<file path="src/rtl/pipe_ctrl_unit.sv">
// Pipelined MIPS control unit: decode in D, registered control bundles for X/M/W with
// load-use interlock, branch resolution in X and flush. Optional counters: PIPE_CTRL_PERF_CNT_EN.
package mips_pkg;

  typedef enum logic [3:0] {
    ALU_ADD, ALU_SUB, ALU_AND, ALU_OR, ALU_XOR, ALU_SLT, ALU_SLL, ALU_SRL, ALU_SRA, ALU_ABS
  } t_alu_opcode;

  typedef enum logic [4:0] {
    NEM_ZERO, NEM_ADD, NEM_AND, NEM_OR, NEM_SLT, NEM_SUB, NEM_XOR, NEM_SRA, NEM_SRL, NEM_SLL,
    NEM_ADDI, NEM_ADDIU, NEM_BEQ, NEM_BNE, NEM_LW, NEM_SW, NEM_JUMP, NEM_ABS
  } t_instr_pnmen;

  localparam logic [5:0] OP_RTYPE = 6'h00;
  localparam logic [5:0] OP_ABS   = 6'h01;
  localparam logic [5:0] OP_JUMP  = 6'h02;
  localparam logic [5:0] OP_BEQ   = 6'h04;
  localparam logic [5:0] OP_BNE   = 6'h05;
  localparam logic [5:0] OP_ADDI  = 6'h08;
  localparam logic [5:0] OP_ADDIU = 6'h09;
  localparam logic [5:0] OP_LW    = 6'h23;
  localparam logic [5:0] OP_SW    = 6'h2B;

  localparam logic [5:0] FN_SLL = 6'h00;
  localparam logic [5:0] FN_SRL = 6'h02;
  localparam logic [5:0] FN_SRA = 6'h03;
  localparam logic [5:0] FN_ADD = 6'h20;
  localparam logic [5:0] FN_SUB = 6'h22;
  localparam logic [5:0] FN_AND = 6'h24;
  localparam logic [5:0] FN_OR  = 6'h25;
  localparam logic [5:0] FN_XOR = 6'h26;
  localparam logic [5:0] FN_SLT = 6'h2A;

endpackage

module pipe_ctrl_unit
  import mips_pkg::*;
#(
  parameter int unsigned DATA_W     = 32,
  parameter int unsigned REG_ADDR_W = 5
`ifdef PIPE_CTRL_PERF_CNT_EN
  ,
  parameter int unsigned CNT_W      = 16
`endif
) (
  input  logic                  clk,
  input  logic                  rst,
  input  logic [DATA_W-1:0]     instr_D,
  input  logic                  instr_valid_D,
  input  logic                  zero_X,
  output t_alu_opcode           alu_control_X,
  output logic                  reg_dst_X,
  output logic                  alu_src_X,
  output logic                  mem_read_M,
  output logic                  mem_write_M,
  output logic                  mem_to_reg_W,
  output logic                  reg_write_W,
  output logic [REG_ADDR_W-1:0] dest_reg_W,
  output logic                  valid_X,
  output logic                  valid_M,
  output logic                  valid_W,
  output t_instr_pnmen          instr_pnem_X,
  output t_instr_pnmen          instr_pnem_M,
  output t_instr_pnmen          instr_pnem_W,
  output logic                  stall_D,
  output logic                  flush_D,
  output logic                  branch_taken_X,
  output logic                  jump_D,
`ifdef PIPE_CTRL_PERF_CNT_EN
  output logic [CNT_W-1:0]      stall_cnt,
  output logic [CNT_W-1:0]      flush_cnt,
`endif
  output logic                  illegal_D
);

  typedef struct packed {
    logic                  valid;
    t_alu_opcode           alu;
    logic                  reg_dst;
    logic                  alu_src;
    logic                  mem_read;
    logic                  mem_write;
    logic                  mem_to_reg;
    logic                  reg_write;
    logic                  branch_eq;
    logic                  branch_ne;
    logic [REG_ADDR_W-1:0] dest;
    t_instr_pnmen          pnem;
  } ctrl_x_t;

  typedef struct packed {
    logic                  valid;
    logic                  mem_read;
    logic                  mem_write;
    logic                  mem_to_reg;
    logic                  reg_write;
    logic [REG_ADDR_W-1:0] dest;
    t_instr_pnmen          pnem;
  } ctrl_m_t;

  typedef struct packed {
    logic                  valid;
    logic                  mem_to_reg;
    logic                  reg_write;
    logic [REG_ADDR_W-1:0] dest;
    t_instr_pnmen          pnem;
  } ctrl_w_t;

  ctrl_x_t x_q, x_d, dec;
  ctrl_m_t m_q, m_d;
  ctrl_w_t w_q, w_d;

  logic [5:0]            opcode, funct;
  logic [REG_ADDR_W-1:0] rs_d, rt_d, rd_d;
  logic                  legal, is_jump, reads_rt, load_use;

  assign opcode = instr_D[DATA_W-1 -: 6];
  assign funct  = instr_D[5:0];
  assign rs_d   = instr_D[21 +: REG_ADDR_W];
  assign rt_d   = instr_D[16 +: REG_ADDR_W];
  assign rd_d   = instr_D[11 +: REG_ADDR_W];

  always_comb begin
    dec         = '0;
    dec.valid   = 1'b1;
    dec.alu     = ALU_ADD;
    dec.pnem    = NEM_ZERO;
    legal       = 1'b1;
    is_jump     = 1'b0;
    reads_rt    = (opcode == OP_RTYPE) || (opcode == OP_BEQ) || (opcode == OP_BNE) ||
                  (opcode == OP_SW);
    // The all-zero word is a live NOP, not SLL $0,$0,0.
    if (instr_D != '0) begin
      unique case (opcode)
        OP_RTYPE: begin
          dec.reg_dst   = 1'b1;
          dec.reg_write = 1'b1;
          dec.dest      = rd_d;
          unique case (funct)
            FN_ADD:  begin dec.alu = ALU_ADD; dec.pnem = NEM_ADD; end
            FN_SUB:  begin dec.alu = ALU_SUB; dec.pnem = NEM_SUB; end
            FN_AND:  begin dec.alu = ALU_AND; dec.pnem = NEM_AND; end
            FN_OR:   begin dec.alu = ALU_OR;  dec.pnem = NEM_OR;  end
            FN_XOR:  begin dec.alu = ALU_XOR; dec.pnem = NEM_XOR; end
            FN_SLT:  begin dec.alu = ALU_SLT; dec.pnem = NEM_SLT; end
            FN_SLL:  begin dec.alu = ALU_SLL; dec.pnem = NEM_SLL; end
            FN_SRL:  begin dec.alu = ALU_SRL; dec.pnem = NEM_SRL; end
            FN_SRA:  begin dec.alu = ALU_SRA; dec.pnem = NEM_SRA; end
            default: legal = 1'b0;
          endcase
        end
        OP_ADDI, OP_ADDIU: begin
          dec.alu_src   = 1'b1;
          dec.reg_write = 1'b1;
          dec.dest      = rt_d;
          dec.pnem      = (opcode == OP_ADDI) ? NEM_ADDI : NEM_ADDIU;
        end
        OP_LW: begin
          dec.alu_src    = 1'b1;
          dec.mem_read   = 1'b1;
          dec.mem_to_reg = 1'b1;
          dec.reg_write  = 1'b1;
          dec.dest       = rt_d;
          dec.pnem       = NEM_LW;
        end
        OP_SW: begin
          dec.alu_src   = 1'b1;
          dec.mem_write = 1'b1;
          dec.pnem      = NEM_SW;
        end
        OP_BEQ: begin
          dec.alu       = ALU_SUB;
          dec.branch_eq = 1'b1;
          dec.pnem      = NEM_BEQ;
        end
        OP_BNE: begin
          dec.alu       = ALU_SUB;
          dec.branch_ne = 1'b1;
          dec.pnem      = NEM_BNE;
        end
        OP_JUMP: begin
          is_jump  = 1'b1;
          dec.pnem = NEM_JUMP;
        end
        OP_ABS: begin
          dec.alu       = ALU_ABS;
          dec.reg_write = 1'b1;
          dec.dest      = rt_d;
          dec.pnem      = NEM_ABS;
        end
        default: legal = 1'b0;
      endcase
    end
    if (dec.dest == '0) dec.reg_write = 1'b0;
  end

  // Hazard, redirect and illegal outputs are held low while reset is asserted.
  always_comb begin
    load_use = x_q.valid && x_q.mem_read && (x_q.dest != '0) && instr_valid_D &&
               ((x_q.dest == rs_d) || ((x_q.dest == rt_d) && reads_rt));
    branch_taken_X = rst && x_q.valid &&
                     ((x_q.branch_eq && zero_X) || (x_q.branch_ne && !zero_X));
    flush_D   = branch_taken_X;
    stall_D   = rst && !flush_D && load_use;
    jump_D    = rst && is_jump && legal && instr_valid_D && !flush_D && !stall_D;
    illegal_D = rst && instr_valid_D && !legal;
  end

  always_comb begin
    x_d = '0;
    if (instr_valid_D && legal && !flush_D && !stall_D) x_d = dec;

    m_d            = '0;
    m_d.valid      = x_q.valid;
    m_d.mem_read   = x_q.mem_read;
    m_d.mem_write  = x_q.mem_write;
    m_d.mem_to_reg = x_q.mem_to_reg;
    m_d.reg_write  = x_q.reg_write;
    m_d.dest       = x_q.dest;
    m_d.pnem       = x_q.pnem;

    w_d            = '0;
    w_d.valid      = m_q.valid;
    w_d.mem_to_reg = m_q.mem_to_reg;
    w_d.reg_write  = m_q.reg_write;
    w_d.dest       = m_q.dest;
    w_d.pnem       = m_q.pnem;
  end

  always_ff @(posedge clk) begin
    if (!rst) begin
      x_q <= '0;
      m_q <= '0;
      w_q <= '0;
    end else begin
      x_q <= x_d;
      m_q <= m_d;
      w_q <= w_d;
    end
  end

  assign alu_control_X = x_q.alu;
  assign reg_dst_X     = x_q.reg_dst;
  assign alu_src_X     = x_q.alu_src;
  assign valid_X       = x_q.valid;
  assign instr_pnem_X  = x_q.pnem;
  assign mem_read_M    = m_q.mem_read;
  assign mem_write_M   = m_q.mem_write;
  assign valid_M       = m_q.valid;
  assign instr_pnem_M  = m_q.pnem;
  assign mem_to_reg_W  = w_q.mem_to_reg;
  assign reg_write_W   = w_q.reg_write;
  assign dest_reg_W    = w_q.dest;
  assign valid_W       = w_q.valid;
  assign instr_pnem_W  = w_q.pnem;

`ifdef PIPE_CTRL_PERF_CNT_EN
  logic [CNT_W-1:0] stall_cnt_q, stall_cnt_d, flush_cnt_q, flush_cnt_d;

  always_comb begin
    stall_cnt_d = stall_cnt_q;
    flush_cnt_d = flush_cnt_q;
    if (stall_D && !(&stall_cnt_q)) stall_cnt_d = stall_cnt_q + CNT_W'(1);
    if (flush_D && !(&flush_cnt_q)) flush_cnt_d = flush_cnt_q + CNT_W'(1);
  end

  always_ff @(posedge clk) begin
    if (!rst) begin
      stall_cnt_q <= '0;
      flush_cnt_q <= '0;
    end else begin
      stall_cnt_q <= stall_cnt_d;
      flush_cnt_q <= flush_cnt_d;
    end
  end

  assign stall_cnt = stall_cnt_q;
  assign flush_cnt = flush_cnt_q;
`endif

endmodule

</file>
<file path="config.mk">
export PLATFORM = asap7
export DESIGN_NAME = pipe_ctrl_unit
export DESIGN_NICKNAME = d
export VERILOG_FILES = /design/src/rtl/pipe_ctrl_unit.sv
export SDC_FILE = /design/constraint.sdc
export NUM_CORES = 1
export LEC_CHECK = 0
export BUFFER_PORTS_ARGS = -buffer_cell BUFx3_ASAP7_75t_R
export CORE_MARGIN = 1.5
export CORE_UTILIZATION = 50
export CORNER = TC
export CTS_CLUSTER_SIZE = 10
export DETAILED_ROUTE_END_ITERATION = 6
export PLACE_DENSITY_LB_ADDON = 0.05
export RECOVER_POWER = 25
export SLEW_MARGIN = 10
export SYNTH_ARGS = -nofsm -noshare
export SYNTH_HDL_FRONTEND = slang
export SYNTH_SLANG_ARGS = --single-unit
</file>
<file path="constraint.sdc">
# times in ps, capacitances in fF
create_clock -name clk -period 395 [get_ports clk]
set_input_delay 19.75 -clock clk [delete_from_list [all_inputs] [get_ports clk]]
set_output_delay 19.75 -clock clk [all_outputs]
set_load 1 [all_outputs]
</file>
==> metrics.cfg, run 1 <==
[run_status]
status = completed

[cts]
cts_htree_levels = 2
cts_sinks = 49
cts.path.max_buffers = 2
hold_buffers = 13
clk_pin_slew_ps = 44
cts_resized = 0
clk_latency_ps = 57
cts_tree = built
numCtsBuffers = 5
post-cts-setup-buffer-count = 0
root_buffer = BUFx2

[grt]
grtUsageTotal_pct = 6.18
grt_max_degree = 18
grt_pass1_wl_mm = 1.02
grt_pass1_vias = 2267
gr-total-overflow = 0

[timing]
finalHoldViolCount = 0
drv_slew = 0
post-route-period-util_pct = 89.3
tightest_slew_ps = 141
max_clock_freq_mhz = 2830
clock_skew_ps = 6.34
layout_min_cycle_time_ps = 353
fin_tns_setup_ps = 0
maxSlewHeadroom_pct = 56.0
rsz0062_at_grt = false
finalSetupViolations = 0

[routing]
first_pass_iters = 3
wirelength_um = 648
m2_length_um = 256
routed_via_density = 5.88
drtAntennaViolNets = 0
dr_wl_m3_um = 272
via_count = 2421
drc_errors = 0
dr.first_iter.drc_count = 69
m4_length_um = 86
avgRoutedWirePerCell_um = 1.57

[min_path]
hold_path_class = input port to flip-flop
hp-start = instr_D[19]
holdPathStages = 3
min_to = m_d[8]

[synth]
synth_area_per_cell_um2 = 0.124
ys_ff_latch = 49
synthesis.area_um2 = 35.1
yosysTopAreaCell = DFFHQNx1
synth_flop_cell = DFFHQNx1
yosysTopAreaCellShare_pct = 40.7
netlist_instances = 284
yosysSeqAreaShare_pct = 40.7
syn-num-nets = 320
ys_types = 32
synthTopCellsByArea = DFFHQNx1, AND2x2, INVx1
yosys_warnings = 1
async_flop_share_pct = 0

[final_layout]
nNetsFinal = 387
final_common_cell = BUFx3
multiInputGateArea_um2 = 16.1
seq_area_um2 = 14.3
fillCellCount = 377
fin_cells = 412
final_cell_mix = BUFx3, INVx1, DFFHQNx1
area_growth_syn_to_layout_pct = 21.1
diodes = 0
drive_gt1_share_pct = 45.2
post-route-util_pct = 63.1

[floorplan]
ioPinCount = 74
die-area_um2 = 129
coreArea_um2 = 67.4
die_y_um = 11.4
start_util_pct = 52.1
rows = 30
die_w_um = 11.4

[critical_path]
required_ps = 375
r2r-start = m_d[7]
cp.arrival_ps = 333
worstPathMaxFanout = 5
ff2ff_setup_slack_ps = 73
r2r-end = instr_pnem_X[1]
startpoint_type = flip-flop
reg2regPathDepth = 6
endpoint_kind = primary output
path_class = flip-flop to primary output

[pwr]
max-vdd-ir-drop_mv = 1.56
p_leak_nw = 41.3
finalPower_uw = 247
p_per_area_mw_per_mm2 = 5820

[place]
io_buffers = 73
dp_cells = 390
gp_congestion = 0.508
post-dp-hpwl_um = 539

[job]
drv_cap = 0

==> state kept, by name, indices dropped and copies added (netlist names) <==
name / count
valid_W: 1
instr_pnem_M: 5
m_q: 7
mem_to_reg_W: 1
alu_src_X: 1
alu_control_X: 4
valid_M: 1
x_q: 2
m_d: 8
instr_pnem_X: 5
instr_pnem_W: 5
valid_X: 1
mem_write_M: 1
dest_reg_W: 5
reg_write_W: 1
reg_dst_X: 1
==> power by group <==
group	switching [mW]	internal, mW
clock	0.0447	0.0211
sequential	0.000175	0.146
combinational	0.0170	0.0182
total	0.0618	0.185
==> Yosys cell counts (2+ instances only) <==
library cell / n
AND3x1: 20
OA222x2: 2
AO33x2: 2
BUFx2: 22
BUFx6f: 2
OA211x2: 5
OR4x1: 6
AO21x1: 10
NOR2x1: 25
OR3x1: 3
AO32x1: 8
AND4x1: 4
AND2x2: 28
AOI21x1: 3
XOR2x2: 8
NAND2x1: 4
DFFHQNx1: 49
OR5x1: 3
AND5x1: 4
OR2x2: 6
OA21x2: 6
INVx1: 50
AND3x4: 4
INVx2: 2
==> final cells by class <==
cell class,instances,share of cell area [%]
sequential,49,33.6
clock buffer,7,1.30
inverter,52,5.39
timing repair buffer,87,17.4
multi-input combinational,156,38.0
clock inverter,1,0.172
tap,60,4.12
==> worst max path at each step <==
| stage | start | end | slack (ps) |
|---|---|---|---|
| floorplan | m_d[7] | instr_pnem_X[0] | 104 |
| global placement | m_d[7] | instr_pnem_X[1] | 89 |
| detailed placement | m_d[7] | instr_pnem_X[1] | 83 |
| CTS | m_d[5] | jump_D | 42 |
| global route | m_d[7] | jump_D | 31 |
| finish | m_d[5] | jump_D | 42 |
==> worst max-delay path, stage by stage, from the launching register on <==
cell,delay [ps]
DFFHQNx1,75
XOR2x2,36
AND5x1,22
OA211x2,37
OAI21x1,22
AND2x2,32
AND4x1,33
BUFx3,18
==> through the flow <==
stage / cell area (µm²) / hold WS, ps / worst slack, ps
global route: 42.5 / 0.0437 / 30.8
global placement: 40.9 / 49.3 / 89.2
CTS: 42.4 / 1.36 / 41.9
finish: 42.5 / 0.682 / 42.2
detailed placement: 40.9 / 49.2 / 83.2
floorplan: 35.1 / 42.3 / 104
==> metal layers <==
| layer | part of all wire [%] | global-route usage, % | vias to the layer above |
|---|---|---|---|
| M7 | 0 | 0 | - |
| M1 | - | - | 1048 |
| M5 | 5.1 | 2.13 | 0 |
| M6 | 0 | 0 | 0 |
| M4 | 13 | 3.43 | 34 |
| M2 | 40 | 13.3 | 1196 |
| M3 | 42 | 11.5 | 143 |
==> kinds of logic after synthesis <==
| group | after synthesis | share of synthesized area [%] |
|---|---|---|
| DFF | 49 | 40.7 |
| AOI/OAI and AO/OA | 39 | 12.5 |
| xor gates and xnor gates | 8 | 3.66 |
| buffers and inverters | 79 | 13.3 |
| and+or+nand+nor | 109 | 29.8 |
(Power assumes the default switching activity.)
==> run 2: changes to the inputs <==
CELL_PAD_IN_SITES_DETAIL_PLACEMENT = 1   (was default)
CELL_PAD_IN_SITES_GLOBAL_PLACEMENT = 1   (was default)
CORE_UTILIZATION = 41   (was 50)
==> metrics.cfg, run 2 (same netlist as run 1, synthesis figures left out) <==
[critical_path]
startpoint_type = flip-flop
required_ps = 375
crit_chain = AND5x1, OR5x1, AOI21x1, OAI21x1, AND2x2, AND4x1, BUFx3
crit_slowest_cell = DFFHQNx1
critPathMaxStageDelay_ps = 78
crit_start = m_d[7]
endpoint_kind = primary output
r2r-start = m_d[7]
r2r-end = instr_pnem_X[1]
worstPathMaxFanout = 5
cp.arrival_ps = 335
ff2ff_setup_slack_ps = 73
path_class = flip-flop to primary output
worstSetupEndpoint = jump_D
reg2regPathDepth = 6

[final_layout]
final_common_cell = BUFx3
stdcell_area_um2 = 43.5
diodes = 0
final_cell_mix = BUFx3, INVx1, DFFHQNx1
largest_reg_flops = 8
area_growth_syn_to_layout_pct = 23.9
nNetsFinal = 391
drive_gt1_share_pct = 46.1

[routing]
drc_errors = 0
via_count = 2448
wirelength_um = 730
routed_via_density = 5.80
dr.first_iter.drc_count = 47
drtAntennaViolNets = 0
first_pass_iters = 3
avgRoutedWirePerCell_um = 1.73

[cts]
cts_tree = built
clk_latency_ps = 58
cts_sinks = 49
cts.path.max_buffers = 2
numCtsBuffers = 5
root_buffer = BUFx2
cts_htree_levels = 2
cts_resized = 0
clk_pin_slew_ps = 47

[pwr]
power.internal_uw = 215
seqPwrFrac_pct = 51.7
p_comb_share_pct = 12.7
p_per_area_mw_per_mm2 = 6500
p_leak_nw = 42.7
p_sw_uw = 67.7
swShare_pct = 24.0
max-vdd-ir-drop_mv = 1.70
clockPowerShare_pct = 35.6

[floorplan]
ioPinCount = 74
die-area_um2 = 150
die_w_um = 12.3
rows = 33
coreArea_um2 = 82.3
start_util_pct = 42.7
die_y_um = 12.3

[timing]
maxSlewHeadroom_pct = 70.9
tightest_slew_ps = 93.2
post-route-period-util_pct = 89.8
clock_skew_ps = 5.59
rsz0062_at_grt = false
fin_hold_ws_ps = 2.54
drv_slew = 0
max_clock_freq_mhz = 2820
fin_tns_setup_ps = 0
finalHoldViolCount = 0
layout_min_cycle_time_ps = 355
finalSetupViolations = 0

[job]
drv_cap = 0

[place]
post-dp-hpwl_um = 596
gp_congestion = 0.508
dpl_cell_area_um2 = 41.0
io_buffers = 73

[grt]
grt_pass1_wl_mm = 1.17
grt_max_degree = 18
grtUsageTotal_pct = 5.99
grt_pass1_vias = 2452
gr-total-overflow = 0

[run_status]
status = completed

[min_path]
hold_path_class = input port to flip-flop

[run 2: changes by cell type in the layout (fill, tap and decap cells not counted)]
cell	delta
BUFx10	+1
BUFx2	+2
BUFx24	+1
BUFx3	+1
BUFx4f	-1
INVx1	-1
INVx2	+1
INVx3	-1
INVx6	+1
[run 2: final cells by class]
| class | count | area [µm²] |
|---|---|---|
| Timing Repair Buffer | 91 | 7.70 |
| Clock buffer | 7 | 1.01 |
| Inverter | 52 | 2.30 |
| Multi-Input combinational cell | 156 | 16.1 |
| Sequential cell | 49 | 14.3 |
| Clock inverter | 1 | 0.117 |
| Tap cell | 66 | 1.92 |
| Fill cell | 595 | 38.8 |
[run 2: power by group through the flow]
stage / Clock, mW / Sequential, mW / Combinational, mW
after floorplan: 0 / 0.153 / 0.0217
after global placement: 0 / 0.153 / 0.0334
after detailed placement: 0 / 0.153 / 0.0334
after CTS: 0.102 / 0.146 / 0.0360
after global routing: 0.106 / 0.146 / 0.0378
final: 0.101 / 0.146 / 0.0359
[run 2: worst min-delay path by stage]
stage,start,cells past startpoint,slack [ps],to
2_1_floorplan,instr_valid_D,2,42,alu_src_X
3_3_place_gp,m_q[9],1,49,dest_reg_W[4]
3_5_place_dp,m_q[10],1,49,reg_write_W
4_1_cts,instr_D[30],3,0.3,alu_control_X[0]
5_1_grt,instr_D[30],3,0.3,alu_control_X[0]
6_report,instr_D[30],3,3,alu_control_X[0]
[run 2: metal layers]
metal	vias up	track usage, %	wire (µm)
M1	1056	-	-
M2	1255	13.8	315
M3	101	11.3	321
M4	36	2.07	54
M5	0	2.03	39
M6	0	0	0
M7	-	0	0
[run 2: metrics by stage]
stage               std cells  power, mW  setup WS (ps)  util [%]
floorplan                 284      0.175            104         -
detailed placement        396      0.187           77.7      49.9
finish                    422      0.283           40.1      52.8
global route              422      0.290           25.6      52.8
global placement          396      0.186           87.0      49.9
CTS                       422      0.285           37.9      52.8
[run 2: critical path: cells and delay by family, from the launching register on]
kind                   cells  cell delay (ps)
AO/OA/AOI/OAI              2               39
buffers and inverters      1               18
flip-flops                 1               78
AND/OR/NAND/NOR            4              142
[run 2: what timing repair did]
| item | 4_1_cts | 5_1_grt |
|---|---|---|
| hold endpoints to repair | 26 | 0 |
| hold buffers | 18 | 0 |
| setup buffers | 0 | 0 |
==> run 3: changes to the inputs <==
CORE_UTILIZATION = 45   (was 41)
CTS_BUF_LIST = BUFx8_ASAP7_75t_R   (was default)
clock period = 420 ps   (was 395 ps; I/O delays follow)
==> metrics.cfg, run 3 (same netlist as run 1, synthesis figures left out) <==
[run_status]
status = completed

[timing]
fin_tns_setup_ps = 0
clock_skew_ps = 2.83
max_clock_freq_mhz = 2920
layout_min_cycle_time_ps = 343
finalHoldViolCount = 0
maxSlewHeadroom_pct = 55.4
finalSetupViolations = 0
rsz0062_at_grt = false
post-route-period-util_pct = 81.6
setup_ws_ps = 77.4
drv_slew = 0
tightest_slew_ps = 143

[cts]
clk_pin_slew_ps = 18
cts_resized = 0
cts_sinks = 49
root_buffer = BUFx8
cts_tree = built
hold_buffers = 0
clk_latency_ps = 49
cts_htree_levels = 2
cts.path.max_buffers = 2
post-cts-setup-buffer-count = 0
numCtsBuffers = 5

[floorplan]
rows = 32
die-area_um2 = 140
start_util_pct = 46.1
die_w_um = 11.8
die_y_um = 11.8
ioPinCount = 74
coreArea_um2 = 76.0

[pwr]
p_per_area_mw_per_mm2 = 6330
max-vdd-ir-drop_mv = 1.66
p_leak_nw = 41.2

[routing]
drtAntennaViolNets = 0
dr_wl_m3_um = 285
wirelength_um = 693
first_pass_iters = 2
via_count = 2438
dr.first_iter.drc_count = 56
drc_errors = 0
routed_via_density = 6.06
m2_length_um = 305
avgRoutedWirePerCell_um = 1.72
m4_length_um = 65

[min_path]
hold_path_class = input port to flip-flop

[final_layout]
diodes = 0
final_common_cell = BUFx3
largest_reg_flops = 8
nNetsFinal = 373
fin_cells = 402
stdcell_area_um2 = 42.2
drive_gt1_share_pct = 42.9
final_cell_mix = BUFx3, INVx1, DFFHQNx1
post-route-util_pct = 55.4
area_growth_syn_to_layout_pct = 20.1

[grt]
grt_pass1_vias = 2365
grt_pass1_wl_mm = 1.11
gr-total-overflow = 0
grtUsageTotal_pct = 6.04
grt_max_degree = 18

[place]
pre_cts_ws_ps = 108
gp_congestion = 0.506
dp_cells = 394
dpl_cell_area_um2 = 41.0
post-dp-hpwl_um = 581
io_buffers = 73

[critical_path]
required_ps = 399
cp.arrival_ps = 322
path_class = flip-flop to primary output
startpoint_type = flip-flop
worstPathMaxFanout = 5
endpoint_kind = primary output

[job]
drv_cap = 0

## run 3: cell count changes in the layout (fill, tap and decap cells not counted)
cell and change:
BUFx3 -1, INVx3 +1, INVx4 +1, INVx1 +1, BUFx8 +6, BUFx10 -1, BUFx2 -22, INVx2 -1
BUFx24 -1, INVx6 -1
## run 3: cell type report
| type | count | area (µm²) |
|---|---|---|
| fillers | 565 | 33.9 |
| multi-input cells | 156 | 16.1 |
| flip-flops and latches | 49 | 14.3 |
| repair buffers | 73 | 6.37 |
| inverters | 52 | 2.29 |
| well taps | 64 | 1.87 |
| clock buffers | 6 | 1.05 |
| clock inverters | 2 | 0.160 |
## run 3: final timing paths
kind                            depth (start not counted)  slack, ps               to   startpoint
worst max-delay path                                    7         77           jump_D       m_d[8]
worst min-delay path                                    2          2          x_q[10]  instr_D[26]
worst max register to register                          6        102  instr_pnem_X[1]       m_d[7]
worst min register to register                          1         48    dest_reg_W[1]       m_q[6]
## run 3: where the power goes
part	total (mW)	internal, mW	switching (mW)
registers	0.139	0.139	0.000167
clock network	0.0971	0.0508	0.0463
logic	0.0312	0.0156	0.0156
total	0.267	0.205	0.0621
## run 3: layer usage
layer	part of all wire, %	GRT usage (%)	up-vias
M7	0	0	-
M2	44	14.4	1269
M4	9.4	2.75	32
M6	0	0	0
M1	-	-	1020
M5	5.2	1.91	0
M3	41	10.7	117
## run 3: stage by stage
stage	power, mW	hold WS (ps)
2_1_floorplan	0.164	43.5
3_3_place_gp	0.175	49.3
3_5_place_dp	0.175	49.4
4_1_cts	0.269	0.525
5_1_grt	0.273	1.51
6_report	0.267	2.32
## run 3: critical path, cell delays in order, from the launching register on
cell and delay (ps):
DFFHQNx1 69, XOR2x2 36, AND5x1 23, OA211x2 37, OAI21x1 22, AND2x2 32, AND4x1 33, BUFx3 19
